### src/rtl/hash_out_mem_writer_pkg.sv
// Shared types and defaults for the hash output RAM writer.
// FSM encoding and width defaults; HASH_OUT_TAIL_MASK_EN selects tail masking in the writer.
package hash_out_mem_writer_pkg;

  localparam int unsigned IO_WIDTH_DEF      = 32;
  localparam int unsigned MAX_RAM_DEPTH_DEF = 16;

  typedef enum logic [1:0] {
    S_IDLE    = 2'd0,
    S_COLLECT = 2'd1,
    S_FORCE   = 2'd2,
    S_DONE    = 2'd3
  } hash_out_state_e;

  // Address width for a RAM of the given depth; a 1-word RAM still needs one bit.
  function automatic int unsigned addr_width(input int unsigned depth);
    return (depth > 1) ? $clog2(depth) : 1;
  endfunction

endpackage

### src/rtl/hash_out_tail_mask.sv
// Clears the bits of the final digest word that lie past the requested length.
// Compiled only when HASH_OUT_TAIL_MASK_EN is defined.
`ifdef HASH_OUT_TAIL_MASK_EN
module hash_out_tail_mask
  import hash_out_mem_writer_pkg::*;
#(
  parameter  int unsigned IO_WIDTH = IO_WIDTH_DEF,
  localparam int unsigned TW       = $clog2(IO_WIDTH) + 1
) (
  input  logic [IO_WIDTH-1:0] i_data,
  input  logic [TW-1:0]       i_tail_bits,
  input  logic                i_last,
  output logic [IO_WIDTH-1:0] o_data_c
);

  logic [IO_WIDTH-1:0] keep_c;

  // Keep the top i_tail_bits bits; digest is presented MSB-first.
  always_comb begin
    keep_c   = ~({IO_WIDTH{1'b1}} >> i_tail_bits);
    o_data_c = i_data;
    if (i_last && (i_tail_bits != '0)) begin
      o_data_c = i_data & keep_c;
    end
  end

endmodule
`endif

### src/rtl/hash_out_mem_writer.sv
// Collects digest words from the hash interface and writes them to an output RAM,
// then asks the hash core to stop squeezing. Tail masking under HASH_OUT_TAIL_MASK_EN.
module hash_out_mem_writer
  import hash_out_mem_writer_pkg::*;
#(
  parameter  int unsigned IO_WIDTH      = IO_WIDTH_DEF,
  parameter  int unsigned MAX_RAM_DEPTH = MAX_RAM_DEPTH_DEF,
  localparam int unsigned AW            = addr_width(MAX_RAM_DEPTH)
) (
  input  logic                clk,
  input  logic                rst,
  input  logic                i_start,
  input  logic [IO_WIDTH-1:0] i_output_length,
  input  logic [AW-1:0]       i_base_addr,
  input  logic [IO_WIDTH-1:0] i_data_in,
  input  logic                i_data_in_valid,
  output logic                o_data_in_ready,
  output logic [AW-1:0]       o_addr,
  output logic                o_wr_en,
  output logic [IO_WIDTH-1:0] o_data_out,
  output logic                o_force_done,
  input  logic                i_force_done_ack,
  output logic                o_busy,
  output logic                o_done
);

  localparam logic [IO_WIDTH-1:0] W_VEC     = IO_WIDTH'(IO_WIDTH);
  localparam logic [AW-1:0]       LAST_ADDR = AW'(MAX_RAM_DEPTH - 1);

  hash_out_state_e     state_q, state_d;
  logic [IO_WIDTH-1:0] cnt_q, cnt_d;
  logic [IO_WIDTH-1:0] n_q, n_d;
  logic [AW-1:0]       ptr_q, ptr_d;
  logic [AW-1:0]       addr_q, addr_d;
  logic [IO_WIDTH-1:0] data_q, data_d;
  logic                wr_en_q, wr_en_d;
  logic                force_done_q, force_done_d;
  logic                busy_q, busy_d;
  logic                done_q, done_d;

  logic [IO_WIDTH-1:0] n_start_c;
  logic                last_c;
  logic [IO_WIDTH-1:0] word_c;

  assign n_start_c = (i_output_length / W_VEC) + IO_WIDTH'((i_output_length % W_VEC) != '0);
  assign last_c    = ((cnt_q + IO_WIDTH'(1)) == n_q);

`ifdef HASH_OUT_TAIL_MASK_EN
  localparam int unsigned TW = $clog2(IO_WIDTH) + 1;
  logic [TW-1:0] tail_q, tail_d;

  hash_out_tail_mask #(
    .IO_WIDTH (IO_WIDTH)
  ) u_tail_mask (
    .i_data      (i_data_in),
    .i_tail_bits (tail_q),
    .i_last      (last_c),
    .o_data_c    (word_c)
  );
`else
  assign word_c = i_data_in;
`endif

  // Next-state and registered-output logic.
  always_comb begin
    state_d = state_q;
    cnt_d   = cnt_q;
    n_d     = n_q;
    ptr_d   = ptr_q;
    addr_d  = addr_q;
    data_d  = data_q;
    wr_en_d = 1'b0;
`ifdef HASH_OUT_TAIL_MASK_EN
    tail_d  = tail_q;
`endif

    unique case (state_q)
      S_IDLE: begin
        if (i_start) begin
          n_d     = n_start_c;
          cnt_d   = '0;
          ptr_d   = i_base_addr;
`ifdef HASH_OUT_TAIL_MASK_EN
          tail_d  = TW'(i_output_length % W_VEC);
`endif
          state_d = (n_start_c == '0) ? S_FORCE : S_COLLECT;
        end
      end
      S_COLLECT: begin
        if (i_data_in_valid) begin
          wr_en_d = 1'b1;
          addr_d  = ptr_q;
          data_d  = word_c;
          ptr_d   = (ptr_q == LAST_ADDR) ? '0 : ptr_q + AW'(1);
          cnt_d   = cnt_q + IO_WIDTH'(1);
          if (last_c) begin
            state_d = S_FORCE;
          end
        end
      end
      S_FORCE: begin
        if (i_force_done_ack) begin
          state_d = S_DONE;
        end
      end
      S_DONE: begin
        state_d = S_IDLE;
      end
      default: begin
        state_d = S_IDLE;
      end
    endcase

    force_done_d = (state_d == S_FORCE);
    busy_d       = (state_d == S_COLLECT) || (state_d == S_FORCE);
    done_d       = (state_d == S_DONE);
  end

  always_ff @(posedge clk) begin
    if (rst) begin
      state_q      <= S_IDLE;
      cnt_q        <= '0;
      n_q          <= '0;
      ptr_q        <= '0;
      addr_q       <= '0;
      data_q       <= '0;
      wr_en_q      <= 1'b0;
      force_done_q <= 1'b0;
      busy_q       <= 1'b0;
      done_q       <= 1'b0;
`ifdef HASH_OUT_TAIL_MASK_EN
      tail_q       <= '0;
`endif
    end else begin
      state_q      <= state_d;
      cnt_q        <= cnt_d;
      n_q          <= n_d;
      ptr_q        <= ptr_d;
      addr_q       <= addr_d;
      data_q       <= data_d;
      wr_en_q      <= wr_en_d;
      force_done_q <= force_done_d;
      busy_q       <= busy_d;
      done_q       <= done_d;
`ifdef HASH_OUT_TAIL_MASK_EN
      tail_q       <= tail_d;
`endif
    end
  end

  assign o_data_in_ready = (state_q == S_COLLECT);
  assign o_addr          = addr_q;
  assign o_wr_en         = wr_en_q;
  assign o_data_out      = data_q;
  assign o_force_done    = force_done_q;
  assign o_busy          = busy_q;
  assign o_done          = done_q;

endmodule

### config.mk
export PLATFORM = asap7
export DESIGN_NAME = hash_out_mem_writer
export DESIGN_NICKNAME = d
export VERILOG_FILES = /design/src/rtl/hash_out_mem_writer_pkg.sv /design/src/rtl/hash_out_tail_mask.sv /design/src/rtl/hash_out_mem_writer.sv
export SDC_FILE = /design/constraint.sdc
export NUM_CORES = 1
export LEC_CHECK = 0
export BUFFER_PORTS_ARGS = -buffer_cell BUFx2_ASAP7_75t_R
export CAP_MARGIN = 40
export CORE_MARGIN = 1
export CORE_UTILIZATION = 52
export CORNER = BC
export CTS_BUF_LIST = BUFx2_ASAP7_75t_R BUFx4_ASAP7_75t_R BUFx8_ASAP7_75t_R
export DETAILED_ROUTE_END_ITERATION = 10
export GPL_ROUTABILITY_DRIVEN = 0
export PLACE_DENSITY_LB_ADDON = 0.3
export SLEW_MARGIN = 20
export SYNTH_ARGS = -nofsm -noshare
export SYNTH_HDL_FRONTEND = slang
export SYNTH_HIERARCHICAL = 1
export SYNTH_MINIMUM_KEEP_SIZE = 0
export SYNTH_SLANG_ARGS = --single-unit
### constraint.sdc
# times in ps, capacitances in fF
create_clock -name clk -period 330 [get_ports clk]
set_input_delay 33 -clock clk [delete_from_list [all_inputs] [get_ports clk]]
set_output_delay 33 -clock clk [all_outputs]
set_load 5 [all_outputs]
======== Yosys cells after proc, flatten, opt, wreduce, memory -nomap -nowiden ========
Cells that the tools add are included.
Widths: inputs -> output; s select.
operators by class
  equal/unequal tests ..................... 10
  $lt $le $gt $ge ......................... 0
  reduce and logical (&&, ||, !) cells .... 9
  multiply operators ...................... 0
  divide/modulo/power cells ............... 0
  mux-type cells .......................... 14
  $add $sub $neg .......................... 3
  shift operators ......................... 0
  bitwise gates (word level) .............. 1
operator list
  kind                   number
  $mux 32                2
  $pmux 32 s2            1
  $add 32x1->32 const B  1
  $eq 32x32->1           1
  $logic_not 32->1       1
  $reduce_bool 32->1     1
  $add 27x1->28          1
  $mux 4                 3
  $mux 2                 5
  $eq 2x2->1 const B     4
  $pmux 2 s4             1
  $pmux 4 s2             1
  $add 4x1->4 const B    1
  $eq 2x1->1 const B     2
  $eq 4x4->1 const B     1
  $ne 2x2->1 const B     2
  $reduce_and 2->1       2
  $reduce_and 3->1       1
  $logic_not 2->1        1
  $reduce_bool 2->1      1
  $reduce_or 2->1        1
  $logic_or 1x1->1       1
  $mux 1                 1
  $not 1->1              1
storage, ports and cells
  bits in registers ....................... 110
  bits in latches ......................... 0
  bits in writable memories ............... 0
  memories kept ........................... 0
  ROM bits ................................ 0

======== Longest topological paths before layout ========
Gate-level depths: netlist of the first run.
  word-level depth ........................ 8
  mapped depth ............................ 11

======== Worst setup path before layout of the first run ========
No wires, ideal clock.
  path type ............................... register to register
  start point ............................. reg cnt_q[4]
  end point ............................... reg busy_q, in the netlist o_busy
  slack ................................... 12.1 ps
  data required time ...................... 314.9 ps
  clock period less this slack ............ 317.9 ps
  arrival ................................. 302.8 ps
  library setup time ...................... 15.1 ps
  stages on the path, launching flop included .. 12
  buffers on the path ..................... 2
  cells stage by stage .................... DFFHQNx1 -> OR3x1 -> BUFx2 -> OR3x1 -> BUFx6f -> OR4x1 -> XOR2x2 -> OR5x1 -> OR4x1 -> OR5x1 -> AOI21x1 -> OA21x2
between the ends
  longest elaborated chain between the ends .. 7
  elaborated cells on any way between the ends .. 8
  classes of those cells .................. add/sub (1); eq/ne (3); mux (3); reduce/logical (1)
ends and longest elaborated chain
  what                                      RTL line                    text
  start: declaration                        hash_out_mem_writer.sv:31   logic [IO_WIDTH-1:0] cnt_q, cnt_d;
  start signal: assignment                  hash_out_mem_writer.sv:136  cnt_q <= cnt_d;
  $add 32x1->32 *                           hash_out_mem_writer.sv:46   assign last_c = ((cnt_q + IO_WIDTH'(1)) == n_q);
  $eq 32x32->1 *                            hash_out_mem_writer.sv:46
  $mux 2 *                                  hash_out_mem_writer.sv:96   if (last_c) begin
  $mux 2 *                                  hash_out_mem_writer.sv:90   if (i_data_in_valid) begin
  $pmux 2 s4 *                              hash_out_mem_writer.sv:77   unique case (state_q)
  $eq 2x1->1 or $eq 2x2->1 (tied branches)  hash_out_mem_writer.sv:115  busy_d = (state_d == S_COLLECT) || (state_d == S_FORCE);
  $logic_or 1x1->1 *                        hash_out_mem_writer.sv:115
  end signal: assignment                    hash_out_mem_writer.sv:143  busy_q <= busy_d;
  end: declaration                          hash_out_mem_writer.sv:38   logic busy_q, busy_d;
Mark *: on every way between the ends. The rest lies on a longest branch, timed or not.
A chain may end at the register's enable or synchronous reset.

======== Worst setup path in the final report of the first run ========
  start point ............................. reg cnt_q[7]
  end point ............................... reg busy_q, in the netlist o_busy
The elaborated chain is that of the path after synthesis.

==> out/qor_table.md, run 1 <==
| Quantity | This run | Unit |
|:---|:---|:---|
| Post-cts resize count | 0 | - |
| Filler cell count | 950 | - |
| Setup WS pre-CTS | 14.67 | ps |
| Inserted Diodes | 0 | - |
| Area grow syn2layout | 13.30 | % |
| Slew Viols, Final | 0 | - |
| Height of the chip | 15.58 | µm |
| Outcome | complete, no violations | - |
| Final hold violations | 0 | - |
| Via/cell ratio | 7.191 | - |
| Max-cap viol count | 0 | - |
| Initial DRC count | 158 | - |
| Horizontal die dimension | 15.58 | µm |
| Reg power frac | 50.6 | % |
| Portion of the post-synthesis area used by sequential elements | 32.23 | % |
| Required time reported for the critical path endpoint | 372 | ps |
| Overall power of the completed layout | 0.001060 | W |
| Pin count of the biggest net entering global routing | 48 | - |
| Wirelength per Cell | 1.992 | µm |
| Cell area after synthesis | 95.91 | µm² |
| Number of buffers inserted by post-CTS setup repair | 0 | - |
| Internal power | 0.0007494 | W |
| Global-route wire length before repair | 3.197 | mm |
| Final setup violation count | 0 | - |
| Maximum clock path buffer count | 2 | - |
| Standard cell area after detailed placement | 107.0 | µm² |
| Cells traversed along the worst timing path | OR4x1 > OR3x1 > BUFx6f > OR4x1 > AOI22x1 > XNOR2x2 > OR5x1 > OR5x1 > AOI21x1 > OA21x2 | - |
| Number of placement rows | 50 | - |
| Io pins | 114 | - |
| Main combinational cell family by area after synthesis | simple AND/OR/NAND/NOR gates | - |
| Worst Skew | 3.806 | ps |
| RSZ-0062 raised after global routing | false | - |
| Cell with the biggest individual delay on the critical path | DFFHQNx1_ASAP7_75t_R | - |
| GR Util All Layers | 9.944 | % |
| Total die area | 242.7 | µm² |
| Num Clock Sinks | 106 | - |
| Max frequency | 3165 | MHz |
| Post-synthesis cell count | 762 | - |
| Fraction of synthesized cell area in xor and xnor cells | 10.73 | % |
| Vias in the first global route | 6656 | - |
| Pwr per Cell Area | 9758 | mW/mm² |
| Worst hold slack after final layout | 6.358 | ps |
| Post-route cell area | 108.7 | µm² |
| Total overflow reported by the global router | 0 | - |
| Logic pwr share | 24.5 | % |
| CTS tree | built | - |
| Worst-case headroom to the max-slew limit | 65.85 | % |
| Actual transition at the worst max-transition pin | 109.3 | ps |
| Psw | 0.0003109 | W |
| Crit Path Category | register to register | - |
| Adder and majority gate portion of the synthesized area | 0 | % |
| Fin nets | 953 | - |
| Final Critical Period | 315.9 | ps |
| Syn_area_per_cell | 0.1259 | µm² |
| Fraction of final layout cells with drive strength greater than 1 | 44.68 | % |
| Warnings from Yosys | 32 | - |
| Final worst-path setup slack | 14.07 | ps |
| Total routed wirelength | 1.960 | mm |
| Final HPWL DP | 1.531 | mm |
| Worst-path fanout max | 8 | - |
| Switching portion of total power | 29.32 | % |
| Cts bufs inserted | 9 | - |
| Count of input and output buffers | 113 | - |
| Clock network fraction of design power | 24.8 | % |
| Count of unique library cells instantiated by Yosys | 34 | - |
| Drt pass-1 iters | 4 | - |
| Endpoint class of the critical path | register | - |
| Number of nets in the synthesized netlist | 835 | - |
| Setup_tns | 0 | ps |
| Stage delay of the slowest cell on the critical path | 51 | ps |
| Worst skew pair latency | 50 | ps |
| Post-synthesis sequential element count | 106 | - |
| Startpoint type of the worst setup path | register | - |
| Post-synthesis compound-gate area fraction | 19.82 | % |
| CTS root buffer | BUFx4_ASAP7_75t_R | - |
| Starting density of the core | 52.41 | % |
| Max H-tree Level | 3 | - |
| Simple-gate area share of the yosys netlist | 29.57 | % |
| Cell leakage power | 73.97 | nW |
| Share of the clock period used by the worst path after layout | 95.74 | % |
| Largest voltage drop on the vdd net | 2.724 | mV |
| DRC Markers | 0 | - |
| Remaining number of nets flagged by the antenna check after routing | 0 | - |
| Overall via count from detail_route | 7076 | - |
| Path type of the worst min-delay path | input port to register | - |
| Core area | 183.0 | µm² |
| Hold-fix buffers at CTS | 0 | - |
| Reg clk slew, reported paths | 22 | ps |
| Arrival @ worst endpoint | 358 | ps |
==> final cells by class <==
class	count	area, µm²	area share [%]
Multi-Input combinational cell	530	57.66	53.07
Sequential cell	106	30.91	28.44
Timing Repair Buffer	156	12.17	11.20
Inverter	77	3.368	3.099
Tap cell	100	2.916	2.683
Clock buffer	12	1.341	1.234
Clock inverter	3	0.2916	0.2683
==> cell usage in the layout, fill, tap and decap left out, types with 3 or more instances in the layout <==
master                netlist  layout
INVx1_ASAP7_75t_R          77      77
OAI22x1_ASAP7_75t_R         9       9
DFFHQNx1_ASAP7_75t_R      106     106
AND5x1_ASAP7_75t_R          9       9
OA31x2_ASAP7_75t_R          3       3
XOR2x2_ASAP7_75t_R         26      26
OR2x2_ASAP7_75t_R          46      46
NOR3x1_ASAP7_75t_R          9       9
NOR2x1_ASAP7_75t_R         34      34
OR4x1_ASAP7_75t_R          29      29
BUFx4_ASAP7_75t_R           0       9
OR3x1_ASAP7_75t_R          34      34
AND3x1_ASAP7_75t_R         39      39
BUFx2_ASAP7_75t_R          40     114
OR5x1_ASAP7_75t_R          12      12
BUFx6f_ASAP7_75t_R          4       3
AOI21x1_ASAP7_75t_R        22      22
NAND3x1_ASAP7_75t_R         3       3
AO21x1_ASAP7_75t_R         30      30
AND4x1_ASAP7_75t_R         14      14
OA211x2_ASAP7_75t_R        61      61
OAI21x1_ASAP7_75t_R         5       5
BUFx3_ASAP7_75t_R           4      40
XNOR2x2_ASAP7_75t_R        36      36
NAND2x1_ASAP7_75t_R        48      48
AND2x2_ASAP7_75t_R         23      23
OA21x2_ASAP7_75t_R         27      27
==> synth_stat cells <==
cell / count / area, µm²
DFFHQNx1_ASAP7_75t_R: 106 / 30.91
INVx1_ASAP7_75t_R: 77 / 3.368
OA211x2_ASAP7_75t_R: 61 / 7.115
NAND2x1_ASAP7_75t_R: 48 / 4.199
OR2x2_ASAP7_75t_R: 46 / 4.024
BUFx2_ASAP7_75t_R: 40 / 2.916
AND3x1_ASAP7_75t_R: 39 / 3.412
XNOR2x2_ASAP7_75t_R: 36 / 5.774
NOR2x1_ASAP7_75t_R: 34 / 2.974
OR3x1_ASAP7_75t_R: 34 / 2.974
AO21x1_ASAP7_75t_R: 30 / 2.624
OR4x1_ASAP7_75t_R: 29 / 2.960
OA21x2_ASAP7_75t_R: 27 / 2.756
XOR2x2_ASAP7_75t_R: 26 / 4.170
AND2x2_ASAP7_75t_R: 23 / 2.012
AOI21x1_ASAP7_75t_R: 22 / 2.566
AND4x1_ASAP7_75t_R: 14 / 1.429
OR5x1_ASAP7_75t_R: 12 / 1.400
AND5x1_ASAP7_75t_R: 9 / 1.050
NOR3x1_ASAP7_75t_R: 9 / 1.443
OAI22x1_ASAP7_75t_R: 9 / 1.312
OAI21x1_ASAP7_75t_R: 5 / 0.5832
BUFx3_ASAP7_75t_R: 4 / 0.3499
BUFx6f_ASAP7_75t_R: 4 / 0.5832
NAND3x1_ASAP7_75t_R: 3 / 0.4811
OA31x2_ASAP7_75t_R: 3 / 0.6561
AO32x1_ASAP7_75t_R: 2 / 0.2333
AOI211x1_ASAP7_75t_R: 2 / 0.3499
AOI22x1_ASAP7_75t_R: 2 / 0.2916
XNOR2x1_ASAP7_75t_R: 2 / 0.3499
AO211x2_ASAP7_75t_R: 1 / 0.2333
AO221x1_ASAP7_75t_R: 1 / 0.1458
BUFx4f_ASAP7_75t_R: 1 / 0.1166
OA22x2_ASAP7_75t_R: 1 / 0.1458
==> stage by stage <==
step,util [%],instances
2_1_floorplan,-,762
4_1_cts,59.39,984
6_report,59.39,984
5_1_grt,59.39,984
3_5_place_dp,58.49,969
3_3_place_gp,58.49,969
==> power groups by stage <==
stage                     combinational [W]  clock, W  sequential [W]
final                              0.000260  0.000263        0.000537
after global routing               0.000271  0.000282        0.000538
after CTS                          0.000260  0.000267        0.000537
after detailed placement           0.000260         0        0.000556
after global placement             0.000257         0        0.000556
after floorplan                    0.000205         0        0.000554
==> worst paths after layout <==
path | from | endpoint | slack, ps | cells past startpoint
max | cnt_q[7]$_SDFFE_PP0P_ | o_busy$_SDFF_PP0_ | 14 | 10
min | i_base_addr[0] | ptr_q[0]$_SDFFE_PP0P_ | 6 | 3
max reg2reg | cnt_q[7]$_SDFFE_PP0P_ | o_busy$_SDFF_PP0_ | 14 | 10
min reg2reg | o_data_out[13]$_SDFFE_PP0P_ | o_data_out[13]$_SDFFE_PP0P_ | 51 | 2
==> per-layer routing <==
| layer | global-route usage (%) | up-vias | wire [µm] |
|---|---|---|---|
| M6 | 0 | 0 | 0 |
| M7 | 0 | - | 0 |
| M5 | 2.628 | 0 | 44 |
| M4 | 2.206 | 37 | 183 |
| M1 | - | 2880 | - |
| M3 | 20.50 | 405 | 968 |
| M2 | 22.83 | 3754 | 765 |
==> sequential cells by signal, summed over array words and instances, names as in the netlist <==
name and cells:
o_force_done 1, n_q 28, ptr_q 4, o_addr 4
cnt_q 32, o_data_out 32, o_done 1, state_q 2
o_busy 1, o_wr_en 1
==> worst max-delay path, delay by kind of cell (launching register included) <==
| family | cells | cell delay [ps] |
|---|---|---|
| compound gates | 3 | 48 |
| xor+xnor | 1 | 28 |
| buf+inv | 1 | 19 |
| flops | 1 | 51 |
| simple gates | 5 | 160 |
==> cells by family (layout without fill, tap and decap cells) <==
| kind of cell | count (synthesis) | in the layout |
|---|---|---|
| buffers and inverters | 126 | 248 |
| XOR/XNOR | 64 | 64 |
| flip-flops | 106 | 106 |
| AND/OR/NAND/NOR | 300 | 300 |
| AO/OA/AOI/OAI | 166 | 166 |
(Power assumes the default switching activity.)
==> run 2: changes to the inputs <==
--- a/config.mk
+++ b/config.mk
@@ -14,6 +14,7 @@
 export DETAILED_ROUTE_END_ITERATION = 10
 export GPL_ROUTABILITY_DRIVEN = 0
 export PLACE_DENSITY_LB_ADDON = 0.3
+export REMOVE_ABC_BUFFERS = 1
 export SLEW_MARGIN = 20
 export SYNTH_ARGS = -nofsm -noshare
 export SYNTH_HDL_FRONTEND = slang
==> run 2 against run 1 <==
Final cell count up 0.30%. Hold slack lost 2.4 ps. Clock power down 2%. Register-to-register slack lost 5 ps. Global-route usage fell by 0.15 points. Largest cell class unchanged. Combinational power about the same.
==> out/qor_table.md, run 2 (synthesized netlist as in run 1, its figures left out) <==
| Quantity | This run | Unit | Change |
|:---|:---|:---|:---|
| Required time reported for the critical path endpoint | 373 | ps | was 372 ps |
| Wirelength per Cell | 1.985 | µm | was 1.992 µm |
| Count of input and output buffers | 113 | - | unchanged |
| Largest voltage drop on the vdd net | 2.949 | mV | was 2.724 mV |
| Worst-path fanout max | 8 | - | unchanged |
| Global routing usage on M2 | 22.43 | % | was 22.83% |
| Final hold violations | 0 | - | unchanged |
| Fin nets | 955 | - | was 953 |
| Cell with the biggest individual delay on the critical path | DFFHQNx1_ASAP7_75t_R | - | unchanged |
| Number of placement rows | 50 | - | unchanged |
| Worst-case headroom to the max-slew limit | 65.67 | % | was 65.85% |
| Worst skew pair latency | 51 | ps | was 50 ps |
| RSZ-0062 raised after global routing | false | - | unchanged |
| Startpoint type of the worst setup path | register | - | unchanged |
| Vias in the first global route | 6689 | - | was 6656 |
| Post-cts resize count | 0 | - | unchanged |
| Io pins | 114 | - | unchanged |
| Cts bufs inserted | 9 | - | unchanged |
| Startpoint of the worst-slack reg-to-reg timing path | cnt_q[9]$_SDFFE_PP0P_ | - | was cnt_q[7]$_SDFFE_PP0P_ |
| Reg-to-reg critical path endpoint | o_busy$_SDFF_PP0_ | - | unchanged |
| Most crowded layer after global routing | M2 | - | unchanged |
| Horizontal die dimension | 15.58 | µm | unchanged |
| Core area | 183.0 | µm² | unchanged |
| End point of the critical path | o_busy$_SDFF_PP0_ | - | unchanged |
| Worst Skew | 3.914 | ps | was 3.806 ps |
| Register-to-register path setup slack | 9 | ps | was 14 ps |
| Reg2Reg Depth | 10 | - | unchanged |
| Via/cell ratio | 7.163 | - | was 7.191 |
| Total routed wirelength | 1.959 | mm | was 1.960 mm |
| Arrival @ worst endpoint | 364 | ps | was 358 ps |
| Num Clock Sinks | 106 | - | unchanged |
| Remaining number of nets flagged by the antenna check after routing | 0 | - | unchanged |
| Reg clk slew, reported paths | 23 | ps | was 22 ps |
| Final Critical Period | 321.4 | ps | was 315.9 ps |
| Most used cells in the layout excluding fill and tap cells | BUFx2_ASAP7_75t_R, DFFHQNx1_ASAP7_75t_R, INVx1_ASAP7_75t_R | - | unchanged |
| Fraction of final layout cells with drive strength greater than 1 | 44.87 | % | was 44.68% |
| Number of buffers inserted by post-CTS setup repair | 0 | - | unchanged |
| Total overflow reported by the global router | 0 | - | unchanged |
| Layout Cells excl Fill | 987 | - | was 984 |
| Starting density of the core | 52.41 | % | unchanged |
| Share of the clock period used by the worst path after layout | 97.40 | % | was 95.74% |
| Routing usage on M4 | 2.721 | % | was 2.206% |
| Inserted Diodes | 0 | - | unchanged |
| Drt pass-1 iters | 4 | - | unchanged |
| Global-route wire length before repair | 3.144 | mm | was 3.197 mm |
| CTS tree | built | - | unchanged |
| Height of the chip | 15.58 | µm | unchanged |
| DRC Markers | 0 | - | unchanged |
| Pwr per Cell Area | 9688 | mW/mm² | was 9758 mW/mm² |
| Inst Count DP | 971 | - | was 969 |
| Final setup violation count | 0 | - | unchanged |
| Crit Path Category | register to register | - | unchanged |
| Hold-fix buffers at CTS | 0 | - | unchanged |
| Actual transition at the worst max-transition pin | 109.8 | ps | was 109.3 ps |
| CTS root buffer | BUFx4_ASAP7_75t_R | - | unchanged |
| Endpoint class of the critical path | register | - | unchanged |
| Max-cap viol count | 0 | - | unchanged |
| Slew Viols, Final | 0 | - | unchanged |
| Filler cell count | 953 | - | was 950 |
| Total die area | 242.7 | µm² | unchanged |
| Path type of the worst min-delay path | input port to register | - | unchanged |
| Final HPWL DP | 1.522 | mm | was 1.531 mm |
| Fraction of M3 tracks used by global routing | 19.99 | % | was 20.50% |
| GR Util All Layers | 9.791 | % | was 9.944% |
| Start point of the critical path | cnt_q[9]$_SDFFE_PP0P_ | - | was cnt_q[7]$_SDFFE_PP0P_ |
| Stage delay of the slowest cell on the critical path | 53 | ps | was 51 ps |
| Pin count of the biggest net entering global routing | 52 | - | was 48 |
| Overall power of the completed layout | 0.001055 | W | was 0.001060 W |
| Initial DRC count | 194 | - | was 158 |
| Max H-tree Level | 3 | - | unchanged |
| Maximum clock path buffer count | 2 | - | unchanged |
| Outcome | complete, no violations | - | unchanged |
| Overall via count from detail_route | 7070 | - | was 7076 |
| Cells traversed along the worst timing path | OR4x1 > OR3x1 > BUFx3 > XNOR2x2 > OR4x1 > OR5x1 > OR3x1 > OR5x1 > AOI21x1 > OA21x2 | - | was OR4x1 > OR3x1 > BUFx6f > OR4x1 > AOI22x1 > XNOR2x2 > OR5x1 > OR5x1 > AOI21x1 > OA21x2 |
| Most common cell after layout, fill and taps aside | BUFx2_ASAP7_75t_R | - | unchanged |
| Cell leakage power | 73.93 | nW | was 73.97 nW |
| Max frequency | 3111 | MHz | was 3165 MHz |
| Area grow syn2layout | 13.52 | % | was 13.30% |
[run 2: report_power, final]
group / total [W] / internal [W] / switching [W]
registers: 0.000537 / 0.000520 / 0.0000174
clock network: 0.000258 / 0.0000814 / 0.000176
logic: 0.000260 / 0.000126 / 0.000134
[run 2: final cells by class]
| cell class | count | area, µm² | share of cell area, % |
|---|---|---|---|
| clock buffers | 9 | 0.9185 | 0.8437 |
| clock inverters | 7 | 0.8602 | 0.7901 |
| inverters | 77 | 3.368 | 3.094 |
| multi-input cells | 530 | 57.66 | 52.97 |
| flip-flops and latches | 106 | 30.91 | 28.39 |
| well taps | 100 | 2.916 | 2.678 |
| repair buffers | 158 | 12.23 | 11.24 |
[run 2: worst min-delay path by stage]
stage                                from               endpoint  slack (ps)  depth (start not counted)
finish                     i_base_addr[0]  ptr_q[0]$_SDFFE_PP0P_           4                          3
global placement    ptr_q[3]$_SDFFE_PP0P_  ptr_q[3]$_SDFFE_PP0P_          49                          2
CTS                        i_base_addr[0]  ptr_q[0]$_SDFFE_PP0P_           2                          3
global route               i_base_addr[0]  ptr_q[0]$_SDFFE_PP0P_         0.9                          3
floorplan                             rst  cnt_q[1]$_SDFFE_PP0P_          28                          1
detailed placement  ptr_q[3]$_SDFFE_PP0P_  ptr_q[3]$_SDFFE_PP0P_          51                          2
[run 2: per-stage QoR]
| step | setup TNS (ps) | worst slack (ps) | util (%) | instance area (µm²) | hold slack [ps] |
|---|---|---|---|---|---|
| final | 0 | 8.579 | 59.50 | 108.9 | 3.968 |
| after floorplan | -3515 | -113.3 | - | 91.94 | 27.73 |
| after CTS | 0 | 11.89 | 59.50 | 108.9 | 2.104 |
| after global routing | 0 | 2.645 | 59.50 | 108.9 | 0.8650 |
| after detailed placement | 0 | 10.36 | 58.53 | 107.1 | 50.82 |
| after global placement | 0 | 16.82 | 58.53 | 107.1 | 49.45 |
[run 2: worst max-delay path: cells and delay by family (launching register included)]
family	cells	cell delay [ps]
xor+xnor	1	21
flops	1	53
buf+inv	1	22
simple gates	6	182
compound gates	2	34
[run 2: layer usage]
metal	share of wire, %	wire [µm]
M5	2.1	42
M2	40	783
M7	0	0
M4	9.4	184
M6	0	0
M3	48	949
==> run 3: changes to the inputs <==
--- a/config.mk
+++ b/config.mk
@@ -14,6 +14,7 @@
 export DETAILED_ROUTE_END_ITERATION = 10
 export GPL_ROUTABILITY_DRIVEN = 0
 export PLACE_DENSITY_LB_ADDON = 0.3
+export RECOVER_POWER = 100
 export REMOVE_ABC_BUFFERS = 1
 export SLEW_MARGIN = 20
 export SYNTH_ARGS = -nofsm -noshare
==> constraint.sdc (replaced) <==
# times in ps, capacitances in fF
create_clock -name clk -period 330 [get_ports clk]
set_input_delay 66 -clock clk [delete_from_list [all_inputs] [get_ports clk]]
set_output_delay 66 -clock clk [all_outputs]
set_load 5 [all_outputs]
==> run 3 against run 2 <==
Non-clock buffer count up 15. Highest routed layer unchanged. First-iteration DRC count down 19%. Largest cell class unchanged. Register-to-register slack better by 2 ps. Sequential power about the same. Sequential share of layout area down 0.38 points. Combinational power up 2%. Sequential cell count unchanged. Final cell count up 1.5%. Power up 2.1%. Fmax up 0.63%.
==> out/qor_table.md, run 3 (synthesized netlist as in run 1, its figures left out) <==
| Quantity | This run | Unit | Change |
|:---|:---|:---|:---|
| Area grow syn2layout | 15.07 | % | was 13.52% |
| Most used cells in the layout excluding fill and tap cells | BUFx2_ASAP7_75t_R, DFFHQNx1_ASAP7_75t_R, INVx1_ASAP7_75t_R | - | unchanged |
| Share of the clock period used by the worst path after layout | 96.79 | % | was 97.40% |
| Overall via count from detail_route | 7200 | - | was 7070 |
| Core area | 183.0 | µm² | unchanged |
| Vias in the first global route | 6905 | - | was 6689 |
| Num Clock Sinks | 106 | - | unchanged |
| Worst-case headroom to the max-slew limit | 47.99 | % | was 65.67% |
| Setup_tns | 0 | ps | unchanged |
| Wirelength per Cell | 1.979 | µm | was 1.985 µm |
| Inst Count DP | 986 | - | was 971 |
| Path type of the worst min-delay path | input port to register | - | unchanged |
| DRC Markers | 0 | - | unchanged |
| Cts bufs inserted | 9 | - | unchanged |
| M4 WL post-DR | 195 | µm | was 184 µm |
| Endpoint class of the critical path | register | - | unchanged |
| Io pins | 114 | - | unchanged |
| Fraction of final layout cells with drive strength greater than 1 | 46.12 | % | was 44.87% |
| Total overflow reported by the global router | 0 | - | unchanged |
| Max H-tree Level | 3 | - | unchanged |
| Count of input and output buffers | 113 | - | unchanged |
| Total die area | 242.7 | µm² | unchanged |
| GR Util All Layers | 9.909 | % | was 9.791% |
| Arrival @ worst endpoint | 362 | ps | was 364 ps |
| Startpoint type of the worst setup path | register | - | unchanged |
| Post-cts resize count | 0 | - | unchanged |
| Layout Cells excl Fill | 1002 | - | was 987 |
| Height of the chip | 15.58 | µm | unchanged |
| Pin count of the biggest net entering global routing | 57 | - | was 52 |
| CTS tree | built | - | unchanged |
| Required time reported for the critical path endpoint | 373 | ps | about the same |
| RSZ-0062 raised after global routing | false | - | unchanged |
| Final setup violation count | 0 | - | unchanged |
| Max-cap viol count | 0 | - | unchanged |
| Number of placement rows | 50 | - | unchanged |
| Inserted Diodes | 0 | - | unchanged |
| Slew Viols, Final | 0 | - | unchanged |
| Drt pass-1 iters | 4 | - | unchanged |
| Max frequency | 3131 | MHz | was 3111 MHz |
| Worst skew pair latency | 52 | ps | was 51 ps |
| M3 routed wirelength | 960 | µm | was 949 µm |
| Largest voltage drop on the vdd net | 3.276 | mV | was 2.949 mV |
| Remaining number of nets flagged by the antenna check after routing | 0 | - | unchanged |
| Global-route wire length before repair | 3.222 | mm | was 3.144 mm |
| Final hold violations | 0 | - | unchanged |
| Final Critical Period | 319.4 | ps | was 321.4 ps |
| Worst Skew | 4.806 | ps | was 3.914 ps |
| Starting density of the core | 52.41 | % | unchanged |
| Final HPWL DP | 1.534 | mm | was 1.522 mm |
| Number of buffers inserted by post-CTS setup repair | 0 | - | unchanged |
| Cell leakage power | 75.53 | nW | was 73.93 nW |
| M2 Wirelength | 766 | µm | was 783 µm |
| Top layer reached by signal wires | M5 | - | unchanged |
| Most common cell after layout, fill and taps aside | BUFx2_ASAP7_75t_R | - | unchanged |
| Maximum clock path buffer count | 2 | - | unchanged |
| Reg clk slew, reported paths | 25 | ps | was 23 ps |
| Outcome | complete, no violations | - | unchanged |
| Fin nets | 970 | - | was 955 |
| Pwr per Cell Area | 9755 | mW/mm² | was 9688 mW/mm² |
| Via/cell ratio | 7.186 | - | was 7.163 |
| Worst-path fanout max | 7 | - | was 8 |
| Hold-fix buffers at CTS | 0 | - | unchanged |
| Total routed wirelength | 1.983 | mm | was 1.959 mm |
| CTS root buffer | BUFx4_ASAP7_75t_R | - | unchanged |
| Worst hold slack after final layout | 36.29 | ps | was 3.968 ps |
| Horizontal die dimension | 15.58 | µm | unchanged |
| Crit Path Category | register to register | - | unchanged |
| Actual transition at the worst max-transition pin | 166.4 | ps | was 109.8 ps |
| Initial DRC count | 158 | - | was 194 |
-- run 3: cell types whose count changed in the layout (fill, tap and decap cells not counted), sizes merged --
cell  change
BUF      +17
INV       -2
-- run 3: stage by stage --
step	total power [W]	area, µm²	util, %	setup slack (ps)
CTS	0.001079	110.6	60.44	6.608
floorplan	0.0007506	91.94	-	-113.3
detailed placement	0.0008201	108.6	59.37	-1.450
global placement	0.0008166	108.6	59.37	2.038
global route	0.001104	110.4	60.31	3.167
finish	0.001076	110.4	60.31	10.59
-- run 3: cell type report --
class	count	area, µm²
clock inverters	5	0.7873
clock buffers	11	1.166
flip-flops and latches	106	30.91
fillers	939	72.62
well taps	100	2.916
inverters	77	3.368
multi-input cells	530	57.71
repair buffers	173	13.50
-- run 3: report_power, final --
group          total (W)  internal (W)  switching [W]
clock           0.000276     0.0000982       0.000178
sequential      0.000537      0.000520      0.0000170
combinational   0.000264      0.000129       0.000135
-- run 3: path summary, 6_finish.rpt --
kind | slack, ps | start | end | depth (start not counted)
worst min-delay path | 36 | i_base_addr[0] | ptr_q[0]$_SDFFE_PP0P_ | 3
worst max register to register | 11 | cnt_q[3]$_SDFFE_PP0P_ | o_busy$_SDFF_PP0_ | 11
worst max-delay path | 11 | cnt_q[3]$_SDFFE_PP0P_ | o_busy$_SDFF_PP0_ | 11
worst min register to register | 51 | ptr_q[3]$_SDFFE_PP0P_ | ptr_q[3]$_SDFFE_PP0P_ | 2
-- run 3: layer usage --
layer | vias up | global-route usage (%)
M2 | 3849 | 23.01
M7 | - | 0
M6 | 0 | 0
M3 | 386 | 19.66
M5 | 0 | 3.147
M1 | 2914 | -
M4 | 51 | 2.415
-- run 3: critical path: stages, from the launching register on --
cell and delay (ps):
DFFHQNx1_ASAP7_75t_R 43, OR4x2_ASAP7_75t_R 43, BUFx3_ASAP7_75t_R 23, OR4x1_ASAP7_75t_R 31, BUFx3_ASAP7_75t_R 18, NOR3x1_ASAP7_75t_R 15
OA21x2_ASAP7_75t_R 20, XNOR2x2_ASAP7_75t_R 26, OR4x1_ASAP7_75t_R 22, OR5x1_ASAP7_75t_R 34, AOI21x1_ASAP7_75t_R 13, OA21x2_ASAP7_75t_R 20
